<file path="config.mk">
export PLATFORM = asap7
export DESIGN_NAME = serial_mag_comparator
export DESIGN_NICKNAME = d
export VERILOG_FILES = /design/src/rtl/serial_mag_comparator.sv
export SDC_FILE = /design/constraint.sdc
export NUM_CORES = 1
export LEC_CHECK = 0
export BUFFER_PORTS_ARGS = -buffer_cell BUFx2_ASAP7_75t_R
export CAP_MARGIN = 20
export CORE_MARGIN = 1.5
export CORE_UTILIZATION = 35
export CORNER = BC
export CTS_BUF_LIST = BUFx16f_ASAP7_75t_R
export DETAILED_ROUTE_END_ITERATION = 10
export PLACE_DENSITY = 0.63
export SYNTH_ARGS = -nofsm -noshare
export SYNTH_HDL_FRONTEND = slang
export SYNTH_SLANG_ARGS = --single-unit
</file>
<file path="constraint.sdc">
# times in ps, capacitances in fF
create_clock -name clk -period 280 [get_ports clk]
set_input_delay 42 -clock clk [delete_from_list [all_inputs] [get_ports clk]]
set_output_delay 42 -clock clk [all_outputs]
set_load 2 [all_outputs]
</file>
<file path="src/rtl/serial_mag_comparator.sv">
// serial_mag_comparator
//   Bit-serial, MSB-first magnitude comparator for two WIDTH-bit operands,
//   unsigned or two's-complement per operation.
//
//   Ports:
//     clk          rising-edge clock
//     rst          asynchronous, active-high reset
//     start        request a comparison (sampled only while idle)
//     signed_mode  0 = unsigned, 1 = two's-complement (latched with start)
//     a, b         operands (latched with start)
//     busy         high while a comparison is in flight
//     done         one-cycle pulse; result outputs valid from this cycle on
//     a_lt_b       A < B  (registered, held until the next result)
//     a_gt_b       A > B
//     a_eq_b       A == B
//
//   Parameters:
//     WIDTH       operand width, >= 2
//     EARLY_EXIT  1 = finish at the first differing bit,
//                 0 = always scan all WIDTH bits (fixed latency)
module serial_mag_comparator #(
  parameter int WIDTH      = 8,
  parameter int EARLY_EXIT = 1
) (
  input  logic             clk,
  input  logic             rst,
  input  logic             start,
  input  logic             signed_mode,
  input  logic [WIDTH-1:0] a,
  input  logic [WIDTH-1:0] b,
  output logic             busy,
  output logic             done,
  output logic             a_lt_b,
  output logic             a_gt_b,
  output logic             a_eq_b
);

  localparam int IW = $clog2(WIDTH);
  localparam logic [IW-1:0] TOP_IDX = IW'(WIDTH - 1);

  typedef enum logic {
    IDLE,
    COMPARE
  } state_t;

  state_t           state_q, state_d;
  logic [WIDTH-1:0] a_q, a_d;
  logic [WIDTH-1:0] b_q, b_d;
  logic             sgn_q, sgn_d;
  logic [IW-1:0]    idx_q, idx_d;
  // First-difference record: found flag and its verdict (1 = A greater).
  logic             diff_found_q, diff_found_d;
  logic             diff_gt_q, diff_gt_d;
  logic             busy_q, busy_d;
  logic             done_q, done_d;
  logic             lt_q, lt_d;
  logic             gt_q, gt_d;
  logic             eq_q, eq_d;

  // Per-bit evaluation of the currently indexed bit pair.
  logic bit_a, bit_b, bit_differ, bit_gt;
  logic found_now, gt_now, finish;

  always_comb begin
    bit_a      = a_q[idx_q];
    bit_b      = b_q[idx_q];
    bit_differ = bit_a ^ bit_b;
    // On the sign bit of a signed operand a set bit means "more negative",
    // so the verdict inverts: A is greater exactly when B holds the 1.
    bit_gt     = (sgn_q && (idx_q == TOP_IDX)) ? bit_b : bit_a;

    // Only the first difference counts; later bits never override it.
    found_now  = diff_found_q | bit_differ;
    gt_now     = diff_found_q ? diff_gt_q : bit_gt;

    finish     = (idx_q == '0) || ((EARLY_EXIT != 0) && bit_differ);
  end

  always_comb begin
    state_d      = state_q;
    a_d          = a_q;
    b_d          = b_q;
    sgn_d        = sgn_q;
    idx_d        = idx_q;
    diff_found_d = diff_found_q;
    diff_gt_d    = diff_gt_q;
    busy_d       = busy_q;
    done_d       = 1'b0;
    lt_d         = lt_q;
    gt_d         = gt_q;
    eq_d         = eq_q;

    unique case (state_q)
      IDLE: begin
        if (start) begin
          a_d          = a;
          b_d          = b;
          sgn_d        = signed_mode;
          idx_d        = TOP_IDX;
          diff_found_d = 1'b0;
          diff_gt_d    = 1'b0;
          busy_d       = 1'b1;
          state_d      = COMPARE;
        end
      end

      COMPARE: begin
        if (finish) begin
          lt_d    = found_now & ~gt_now;
          gt_d    = found_now &  gt_now;
          eq_d    = ~found_now;
          done_d  = 1'b1;
          busy_d  = 1'b0;
          state_d = IDLE;
        end else begin
          idx_d        = idx_q - IW'(1);
          diff_found_d = found_now;
          diff_gt_d    = gt_now;
        end
      end

      default: begin
        state_d = IDLE;
        busy_d  = 1'b0;
      end
    endcase
  end

  always_ff @(posedge clk or posedge rst) begin
    if (rst) begin
      state_q      <= IDLE;
      a_q          <= '0;
      b_q          <= '0;
      sgn_q        <= 1'b0;
      idx_q        <= '0;
      diff_found_q <= 1'b0;
      diff_gt_q    <= 1'b0;
      busy_q       <= 1'b0;
      done_q       <= 1'b0;
      lt_q         <= 1'b0;
      gt_q         <= 1'b0;
      eq_q         <= 1'b0;
    end else begin
      state_q      <= state_d;
      a_q          <= a_d;
      b_q          <= b_d;
      sgn_q        <= sgn_d;
      idx_q        <= idx_d;
      diff_found_q <= diff_found_d;
      diff_gt_q    <= diff_gt_d;
      busy_q       <= busy_d;
      done_q       <= done_d;
      lt_q         <= lt_d;
      gt_q         <= gt_d;
      eq_q         <= eq_d;
    end
  end

  assign busy   = busy_q;
  assign done   = done_q;
  assign a_lt_b = lt_q;
  assign a_gt_b = gt_q;
  assign a_eq_b = eq_q;

endmodule

</file>
# Word-level counts from Yosys, hierarchy flattened
# Index checks and enable logic that the tools add are counted.
# classes
n_mux	22
n_addsub	1
eq_ne	4
n_lt_le_gt_ge	1
n_bitwise	7
n_reduce_logical	7
# op_table
op	count
two-way mux 1 bit	13
one-hot mux 1 bit (2 select lines)	4
AND reduction 2 bit	4
binary-select mux 1 bit (select 3 bit)	2
two-way mux 3 bit	2
one-hot mux 3 bit (2 select lines)	1
less-than comparator 3 x 4 -> 1 bit (second input constant)	1
inequality test 2 bit (second input constant)	2
== test 3 bit (second input constant)	1
zero test 3 bit	1
inverter 1 bit	3
subtractor 3 x 1 -> 3 bit (second input constant)	1
AND 1 bit	2
inequality test 2 x 1 -> 1 bit (second input constant)	1
logical AND 1 bit	1
logical OR 1 bit	1
bitwise OR 1 bit	1
XOR 1 bit	1
# word_totals
out_inout_bits	5
register_bits	28

# Depth between registers and ports, before layout
# Gate-level depths: netlist of the first run.
# depth
word_depth	6
depth_mapped	8
mapped_depth_nobuf	6

# Least setup slack after synthesis of the first run
# OpenSTA, ideal clock, no wires.
# synth_path
path_type	register to register
startpoint	register idx_q[1]
endpoint	register gt_q, in the netlist a_gt_b
arrival_time_ps	207.3
path_stages_with_launch	9
required_time_ps	265.2
period_less_slack_ps	222.1
n_path_buf	2
path_slack_ps	57.9
cell_sequence	DFFASRHQNx1 -> BUFx6f -> AND2x4 -> OA211x2 -> AOI21x1 -> AND4x1 -> BUFx6f -> OA31x2 -> AO221x2
# synth_between
elab_chain_cells	5
word_cells_on_any_way	14
cone_classes	eq/ne: 1; mux: 6; bitwise: 3; reduce/logical: 4
# synth_rtl
item	line	rtl
start: declaration	50	logic [IW-1:0] idx_q, idx_d;
start signal: assignment	148	idx_q <= idx_d;
binary-select mux 1 bit (select 3 bit) (tied with other cells)	65	bit_a = a_q[idx_q];
two-way mux 1 bit (implied by the code) (tied with other cells)	65	
XOR 1 bit or two-way mux 1 bit (tied branches)	67, 70	
bitwise OR 1 bit (tied with other cells)	73	found_now = diff_found_q | bit_differ;
AND 1 bit or AND reduction 2 bit (tied branches)	-	
end signal: assignment	154	gt_q <= gt_d;
end: declaration	57	logic gt_q, gt_d;
# Several ways; a longest one is shown, not always the timed one. The select of a mux whose other input is x is not followed.
# A chain may end at the register's enable or synchronous reset.

# Worst setup path in the final report of the first run
# layout_path
startpoint	register idx_q[2]
endpoint	register lt_q, in the netlist a_lt_b
# layout_between
elab_chain_cells	6
word_cells_on_any_way	15
cone_classes	eq/ne: 1; mux: 6; bitwise: 4; reduce/logical: 4
# layout_rtl
item	line	rtl
binary-select mux 1 bit (select 3 bit) (tied with other cells)	65	
two-way mux 1 bit (implied by the code) (tied with other cells)	65	
two-way mux 1 bit	70	bit_gt = (sgn_q && (idx_q == TOP_IDX)) ? bit_b : bit_a;
two-way mux 1 bit	74	gt_now = diff_found_q ? diff_gt_q : bit_gt;
inverter 1 bit	109	lt_d = found_now & ~gt_now;
AND 1 bit	109	
end signal: assignment	153	lt_q <= lt_d;
end: declaration	56	logic lt_q, lt_d;
# Several ways; a longest one is shown, not always the timed one. The select of a mux whose other input is x is not followed.

==> results of run 1 <==
-- where the power goes --
part,leakage (nW),total [mW],internal [mW],switching (mW)
combinational,9.19,0.482,0.249,0.233
sequential,3.39,0.331,0.266,0.0648
clock,0.978,0.150,0.0981,0.0517
total,13.6,0.962,0.613,0.350
-- cells in the mapped netlist --
cell / count / share of area
OR3x1: 1 / 0.0039
AND2x2: 12 / 0.047
OAI21x1: 1 / 0.0052
INVx1: 15 / 0.029
OA22x2: 2 / 0.013
AO221x1: 1 / 0.0065
NAND3x1: 1 / 0.0071
OA211x2: 3 / 0.016
OA31x2: 3 / 0.029
DFFASRHQNx1: 28 / 0.47
OR4x1: 1 / 0.0045
AND2x4: 1 / 0.0065
TIEHIx1: 1 / 0.0019
AND4x1: 1 / 0.0045
AOI22x1: 2 / 0.013
BUFx3: 1 / 0.0039
OR2x2: 4 / 0.016
OA21x2: 19 / 0.086
AO21x1: 5 / 0.019
NOR3x1: 2 / 0.014
OR4x2: 2 / 0.010
AO211x2: 1 / 0.010
OR2x4: 1 / 0.0052
AO221x2: 2 / 0.014
AND3x1: 1 / 0.0039
AOI21x1: 3 / 0.016
BUFx2: 5 / 0.016
NOR2x1: 7 / 0.027
BUFx6f: 2 / 0.013
NAND2x1: 20 / 0.078
AOI221x1: 1 / 0.0091
-- cell families (layout without fill, tap and decap cells) --
logic type	Yosys count	in the layout	synth area share
AO/OA/AOI/OAI	43	43	0.237
buffers and inverters	23	45	0.0622
flip-flops	28	28	0.472
other	1	28	0.00194
AND/OR/NAND/NOR	54	54	0.227
-- flip-flops by register name, indices dropped and copies added (netlist names) --
signal / flops
a_eq_b: 1
state_q: 1
a_q: 8
done: 1
diff_gt_q: 1
sgn_q: 1
a_lt_b: 1
busy: 1
idx_q: 3
a_gt_b: 1
b_q: 8
diff_found_q: 1
-- cell type report --
type / instances / share of cell area
well taps: 58 / 0.0612
tie cells: 28 / 0.0444
multi-input cells: 97 / 0.379
flip-flops and latches: 28 / 0.384
repair buffers: 27 / 0.0729
inverters: 15 / 0.0238
clock buffers: 3 / 0.0348
-- routing by layer --
metal	global-route usage	part of all wire	up-vias
M1	-	-	568
M5	0.0182	0.050	0
M4	0.0101	0.070	18
M2	0.0903	0.41	793
M6	0	0	0
M3	0.0768	0.46	56
M7	0	0	-
-- worst paths after layout --
check                                     start                   end  slack, ps  cells after the start
hold / removal                             a[7]    a_q[7]$_DFFE_PP0P_         26                      2
min in group asynchronous                   rst    b_q[0]$_DFFE_PP0P_         56                      2
setup / recovery           idx_q[2]$_DFFE_PP0P_    a_lt_b$_DFFE_PP0P_         42                      6
setup reg to reg           idx_q[2]$_DFFE_PP0P_    a_lt_b$_DFFE_PP0P_         42                      6
hold reg to reg                busy$_DFFE_PP0P_      busy$_DFFE_PP0P_         39                      1
max in group asynchronous                   rst  idx_q[1]$_DFFE_PP0P_        198                      2
-- critical path: cells and delay by family (launching register included) --
family,cells,cell delay [ps]
compound gates,4,100
flops,1,56
simple gates,2,67
==> metrics, run 1 <==
status=finished clean; Worst-path clk slew=10 ps; hold slack=26.4 ps; Max Clk Rate=4210 MHz; mean area per synthesized cell=0.151 µm²; CP Cell Sequence=AND2x4 > OA211x2 > AOI21x1 > AND4x1 > OA31x2 > AO221x2; setup slack after layout=42.4 ps; DRC=0; Yosys cell types=31; DP HPWL=293 µm; startpoint types=flip-flop; initial DRC count=39; gr ovfl total=0; Max transition margin=0.460; post-placement setup slack=43.1 ps; M4 routed WL=27 µm; Final GP Congestion=0.498; Mapped Cells=149; crit end category=flip-flop; Slowest-stage cell, CP=DFFASRHQNx1; sequential area share after synthesis=0.472; row count=29; Layout Cells excl Fill=256; mapped cell area=22.5 µm²; Clock Tree Root=BUFx16f; Worst-Margin Slew=173 ps; Yosys reg bits=28; worst path arrival time=253 ps; Area growth, synth to finish=22.7%; crit path kind=flip-flop to flip-flop; Tcrit/Tclk final=0.849; Pwr per Cell Area=34800 nW/µm²; Tmin final=238 ps; placed cell area=26.7 µm²; proportion of layout cells with a drive suffix above 1=0.404; Die W=11.0 µm; Finished Core Util=0.441; Avg WL per Cell=1.50 µm; fillcell total=349; cell total after placement=253; CTS tree=built; RSZ-0062 raised after global routing=no; largest net degree at the start of global routing=29; die area=121 µm²; overall routing resource usage=0.0400; wire length on M3=178 µm; Max Root-Sink Buffers=2; CTS hold repair buffers=0; DIE HEIGHT=11.0 µm; TritonCTS buffer count=3; Storage cell area=10.6 µm²; CORE AREA=62.6 µm²; Max Cap Violations=0; H-tree depth=1; PortBufs=24; final setup violation count=0; Resize count post-CTS=0; slowest stage delay, CP=56 ps; yosys warns=1; post-route M2 wirelength=158 µm; vias per cell=5.61; clock latency on the worst-skew pair=30 ps; crit-path max FO=7; static leakage=13.6 nW; Initial Utilization=0.360; antenna viol nets, final=0; Post-Layout Inst Area=27.6 µm²; total routed wirelength=383 µm; first-pass GRT wire length=637 µm; skew final=2.23 ps; Hold Vio Cnt, Final=0; number of global-route vias before repair=1366; via count=1435; most frequent cells in the layout=DFFASRHQNx1, TIEHIx1, BUFx2; CP required=296 ps; Worst Hold Class=primary input to flip-flop; ant diodes=0; Clock Sinks=28; fin. max-slew vios=0; Tot Pwr=0.962 mW; Setup TNS Final=0 ps; first-pass iteration count of the detailed router=2; Max VDD drop=6170 µV; setup bufs post-CTS=0; area of the multi-input gates=10.5 µm²; Final nets=220; num ports=25
Note: power is estimated with default switching activity, not from simulation.
==> run 2, diff against run 1 <==
--- a/config.mk
+++ b/config.mk
@@ -5,6 +5,7 @@
 export SDC_FILE = /design/constraint.sdc
 export NUM_CORES = 1
 export LEC_CHECK = 0
+export ABC_AREA = 1
 export BUFFER_PORTS_ARGS = -buffer_cell BUFx2_ASAP7_75t_R
 export CAP_MARGIN = 20
 export CORE_MARGIN = 1.5
==> constraint.sdc (replaced) <==
# times in ps, capacitances in fF
create_clock -name clk -period 250 [get_ports clk]
set_input_delay 37.5 -clock clk [delete_from_list [all_inputs] [get_ports clk]]
set_output_delay 37.5 -clock clk [all_outputs]
set_load 2 [all_outputs]
==> run 2 against run 1 <==
Effect of this change: clock-buffer cell count stayed put; non-clock buffer count increased by 4; cell count grew 18%; combinational power is 66% higher; fmax is 6.6% higher; sequential share of layout area down 3.9 points; synthesized area up 13%; flip-flop and latch count is the same; critical endpoint is now idx_q[0]$_DFFE_PP0P_; design area rose by 11%; sequential power up 11%; global-route usage up 0.23 points; clock power increased by 14%.
==> metrics, run 2 <==
DP HPWL=363 µm; setup bufs post-CTS=0; Clock Tree Root=BUFx16f; fin. max-slew vios=0; overall routing resource usage=0.0423; Hold Vio Cnt, Final=0; first-pass GRT wire length=743 µm; setup slack after layout=27.0 ps; Reg power frac=0.274; Tot Pwr=1.34 mW; CTS hold repair buffers=0; commonest cells in the synthesized netlist=DFFASRHQNx1, OAI21x1, INVx1, NOR2x1, NAND2x1; gr ovfl total=0; RSZ-0062 raised after global routing=no; sequential area share after synthesis=0.416; Final GP Congestion=0.545; ant diodes=0; static leakage=14.0 nW; Worst Hold Class=primary input to flip-flop; FFs w/ async S/R, synth=1.00; Clk pwr share=0.128; via count=1648; Max Root-Sink Buffers=2; crit path kind=flip-flop to flip-flop; Die W=11.5 µm; die area=133 µm²; total routed wirelength=447 µm; Pwr per Cell Area=43600 nW/µm²; Mapped Cells=186; Clock Sinks=28; Max transition margin=0.466; status=finished clean; final setup violation count=0; row count=31; skew final=1.42 ps; DRC=0; clock latency on the worst-skew pair=29 ps; top cells by area, synth=DFFASRHQNx1, OAI21x1, NOR2x1, NAND2x1, AO21x1; top cell type's share of synthesized area=0.416; worst path arrival time=239 ps; mean area per synthesized cell=0.137 µm²; number of global-route vias before repair=1614; Finished Core Util=0.433; reg2reg path depth=8; Final nets=260; crit-path max FO=8; initial DRC count=15; num ports=25; yosys warns=1; proportion of layout cells with a drive suffix above 1=0.209; post-placement setup slack=28.4 ps; Psw=0.638 mW; H-tree depth=1; Tcrit/Tclk final=0.892; Sw Share=0.476; vias per cell=5.48; Area growth, synth to finish=20.4%; PortBufs=24; Hold Crit Depth=2; Yosys reg bits=28; cell taking the most area after synthesis=DFFASRHQNx1; startpoint types=flip-flop; Resize count post-CTS=0; CP required=266 ps; DIE HEIGHT=11.5 µm; most frequent cells in the layout=DFFASRHQNx1, TIEHIx1, OAI21x1, BUFx2, INVx1; Yosys cell types=22; Max Cap Violations=0; CORE AREA=71.0 µm²; Worst-Margin Slew=171 ps; cell internal pwr=0.701 mW; Tmin final=223 ps; Gate power share=0.598; antenna viol nets, final=0; hold slack=20.4 ps; CTS tree=built; first-pass iteration count of the detailed router=2; crit end category=flip-flop; mapped cell area=25.5 µm²; Avg WL per Cell=1.49 µm; most numerous cell in the Yosys netlist=DFFASRHQNx1; Post-synth top flop=DFFASRHQNx1; Largest regs=a_q (8), b_q (8), idx_q (3); Worst-path clk slew=10 ps; Setup TNS Final=0 ps; TritonCTS buffer count=3; Max VDD drop=8340 µV; largest net degree at the start of global routing=29; Initial Utilization=0.359; Max Clk Rate=4480 MHz
==> run 2: cell count changes in the layout (fill, tap and decap cells not counted), moves of 5 or more <==
cell / previous run / this run
OAI21x1: 1 / 24
OA21x2: 19 / 1
AO21x1: 5 / 20
NOR2x1: 7 / 22
AOI21x1: 3 / 15
AND2x2: 12 / 3
INVx1: 15 / 23
AND3x1: 1 / 6
==> run 2: critical path: stages (launching register included) <==
cell,delay [ps]
DFFASRHQNx1,69
BUFx3,26
OAI21x1,10
AOI21x1,13
NOR2x2,18
XOR2x1,25
OAI21x1,27
NAND2x2,11
NAND2x2,8
==> run 2: worst paths after layout <==
kind | from | to | slack (ps)
hold reg to reg | diff_gt_q$_DFFE_PP0P_ | diff_gt_q$_DFFE_PP0P_ | 41
setup reg to reg | idx_q[1]$_DFFE_PP0P_ | idx_q[0]$_DFFE_PP0P_ | 27
min in group asynchronous | rst | busy$_DFFE_PP0P_ | 52
max in group asynchronous | rst | a_q[0]$_DFFE_PP0P_ | 174
hold / removal | signed_mode | sgn_q$_DFFE_PP0P_ | 20
setup / recovery | idx_q[1]$_DFFE_PP0P_ | idx_q[0]$_DFFE_PP0P_ | 27
==> run 2: through the flow <==
| step | std cells | instance area (µm²) |
|---|---|---|
| after floorplan | 213 | 26.7 |
| after global placement | 297 | 29.7 |
| after detailed placement | 297 | 29.7 |
| after CTS | 301 | 30.7 |
| after global routing | 301 | 30.7 |
| final | 301 | 30.7 |
==> run 2: area by class of cell <==
| type | instances | area, µm² |
|---|---|---|
| sequential | 28 | 10.6 |
| fill | 397 | 40.3 |
| tie | 28 | 1.22 |
| clock inverter | 1 | 0.0583 |
| inverter | 26 | 1.20 |
| multi-input combinational | 122 | 12.4 |
| tap | 62 | 1.81 |
| timing repair buffer | 31 | 2.42 |
| clock buffer | 3 | 0.962 |
==> run 2: power by group through the flow <==
stage	Combinational, mW	Sequential [mW]	Clock, mW
finish	0.802	0.366	0.171
global route	0.843	0.374	0.180
CTS	0.810	0.368	0.174
detailed placement	0.807	0.371	0
global placement	0.806	0.370	0
floorplan	0.775	0.344	0
==> run 2: layer usage <==
layer  global-route usage  part of all wire  up-vias  wire, µm
M5                 0.0221             0.065        0        29
M6                      0                 0        0         0
M4                 0.0137             0.056       21        25
M7                      0                 0        -         0
M1                      -                 -      665         -
M2                 0.0892              0.40      905       177
M3                 0.0825              0.48       57       214
==> run 2: cells by family after synthesis <==
kind of cell	after synthesis	share of synthesized area
AOI/OAI and AO/OA	60	0.251
and+or+nand+nor	60	0.223
buffers and inverters	35	0.0950
DFF	28	0.416
xor gates and xnor gates	2	0.0132
other	1	0.00172
==> run 3, diff against run 2 <==
--- a/config.mk
+++ b/config.mk
@@ -9,11 +9,11 @@
 export BUFFER_PORTS_ARGS = -buffer_cell BUFx2_ASAP7_75t_R
 export CAP_MARGIN = 20
 export CORE_MARGIN = 1.5
-export CORE_UTILIZATION = 35
+export CORE_UTILIZATION = 25
 export CORNER = BC
 export CTS_BUF_LIST = BUFx16f_ASAP7_75t_R
 export DETAILED_ROUTE_END_ITERATION = 10
-export PLACE_DENSITY = 0.63
+export PLACE_DENSITY = 0.51
 export SYNTH_ARGS = -nofsm -noshare
 export SYNTH_HDL_FRONTEND = slang
 export SYNTH_SLANG_ARGS = --single-unit
==> run 3 against run 2 <==
Effect of this change: wire length grew 13%; clock-buffer cell count is the same; fmax down 1.8%; largest power group unchanged.
==> metrics, run 3 (synthesized netlist as in run 2, its figures left out) <==
DRC=0; Clk pwr share=0.131; largest net degree at the start of global routing=29; clock latency on the worst-skew pair=30 ps; Crit Reg-Reg Startpoint=idx_q[0]$_DFFE_PP0P_; fin. max-slew vios=0; RSZ-0062 raised after global routing=no; crit path kind=flip-flop to flip-flop; Worst Hold Class=primary input to flip-flop; Largest regs=a_q (8), b_q (8), idx_q (3); antenna viol nets, final=0; Final GP Congestion=0.512; final setup violation count=0; Clock Sinks=28; PortBufs=24; post-placement setup slack=24.6 ps; die area=172 µm²; static leakage=13.9 nW; Tcrit/Tclk final=0.908; worst path arrival time=244 ps; Hold Crit Depth=2; Avg WL per Cell=1.63 µm; fillcell total=486; Pwr per Cell Area=43700 nW/µm²; Worst-Margin Slew=180 ps; Area growth, synth to finish=21.1%; DIE HEIGHT=13.1 µm; Final nets=259; proportion of layout cells with a drive suffix above 1=0.206; Worst-path clk slew=11 ps; Sw Share=0.484; total routed wirelength=505 µm; Die W=13.1 µm; CTS tree=built; HP Start=signed_mode; Psw=0.653 mW; status=finished clean; most frequent cells in the layout=DFFASRHQNx1, TIEHIx1, OAI21x1, BUFx2, INVx1; Resize count post-CTS=0; ant diodes=0; Max Clk Rate=4400 MHz; crit-path max FO=14; skew final=1.78 ps; DP HPWL=387 µm; R2R Path End=idx_q[0]$_DFFE_PP0P_; Setup TNS Final=0 ps; Initial Utilization=0.261; Reg2Reg Setup Slack=23 ps; first-pass iteration count of the detailed router=2; CORE AREA=97.6 µm²; Storage cell area=10.6 µm²; Hold Vio Cnt, Final=0; number of global-route vias before repair=1615; overall routing resource usage=0.0383; first-pass GRT wire length=826 µm; Tmin final=227 ps; H-tree depth=1; Finished Core Util=0.316; via count=1724; row count=36; gr ovfl total=0; crit end category=flip-flop; TritonCTS buffer count=3; Max transition margin=0.438; Max Cap Violations=0; setup slack after layout=23.0 ps; area of the multi-input gates=12.4 µm²; Min-Delay Endpoint=sgn_q$_DFFE_PP0P_; setup bufs post-CTS=0; Max Root-Sink Buffers=2; Reg power frac=0.263; Gate power share=0.606; initial DRC count=36; Max VDD drop=7960 µV; cell internal pwr=0.695 mW; CP required=267 ps; num ports=25; Clock Tree Root=BUFx16f; CTS hold repair buffers=0; reg2reg path depth=9; startpoint types=flip-flop; vias per cell=5.56
==> run 3: cell count changes in the layout (fill, tap and decap cells not counted), sizes merged <==
| cell | previous run | this run |
|---|---|---|
| BUF | 34 | 33 |
==> run 3: layer usage <==
layer,wire [µm],up-vias,track usage
M3,248,68,0.0751
M2,206,975,0.0870
M7,0,-,0
M1,-,663,-
M5,17,0,0.00970
M6,0,0,0
M4,33,18,0.0149
==> run 3: per-stage QoR <==
step           area [µm²]  power, mW  cells  hold WS [ps]
2_1_floorplan        26.7       1.12    213          38.2
3_3_place_gp         29.8       1.17    306          40.4
3_5_place_dp         29.8       1.18    306          39.9
4_1_cts              30.9       1.36    310          19.1
5_1_grt              30.9       1.41    310          17.9
6_report             30.9       1.35    310          19.4
==> run 3: critical path, stage by stage, from the launching register on <==
cell         delay, ps
DFFASRHQNx1         50
BUFx3               31
NOR2x1              17
OAI21x1              9
AOI21x1             14
NOR2x2              16
XOR2x1              25
OAI21x1             28
NAND2x2             11
NAND2x2              8
==> run 3: final cells by class <==
class | instances | area share
multi-input combinational | 122 | 0.402
sequential | 28 | 0.344
clock inverter | 1 | 0.00236
tap | 72 | 0.0681
clock buffer | 3 | 0.0312
timing repair buffer | 30 | 0.0737
inverter | 26 | 0.0388
tie | 28 | 0.0397
==> run 3: power groups by stage <==
stage | registers (mW) | logic, mW | clock network, mW
floorplan | 0.344 | 0.775 | 0
global placement | 0.358 | 0.817 | 0
detailed placement | 0.358 | 0.819 | 0
CTS | 0.355 | 0.822 | 0.179
global route | 0.360 | 0.860 | 0.186
finish | 0.354 | 0.816 | 0.177
==> run 3: how the worst max path moves through the flow <==
stage / start / end / slack (ps) / cells after the start
2_1_floorplan: idx_q[0]$_DFFE_PP0P_ / idx_q[0]$_DFFE_PP0P_ / 47 / 9
5_1_grt: idx_q[0]$_DFFE_PP0P_ / idx_q[0]$_DFFE_PP0P_ / 15 / 9
3_5_place_dp: idx_q[0]$_DFFE_PP0P_ / idx_q[0]$_DFFE_PP0P_ / 25 / 9
3_3_place_gp: idx_q[0]$_DFFE_PP0P_ / idx_q[0]$_DFFE_PP0P_ / 29 / 9
4_1_cts: idx_q[0]$_DFFE_PP0P_ / idx_q[0]$_DFFE_PP0P_ / 23 / 9
6_report: idx_q[0]$_DFFE_PP0P_ / idx_q[0]$_DFFE_PP0P_ / 23 / 9
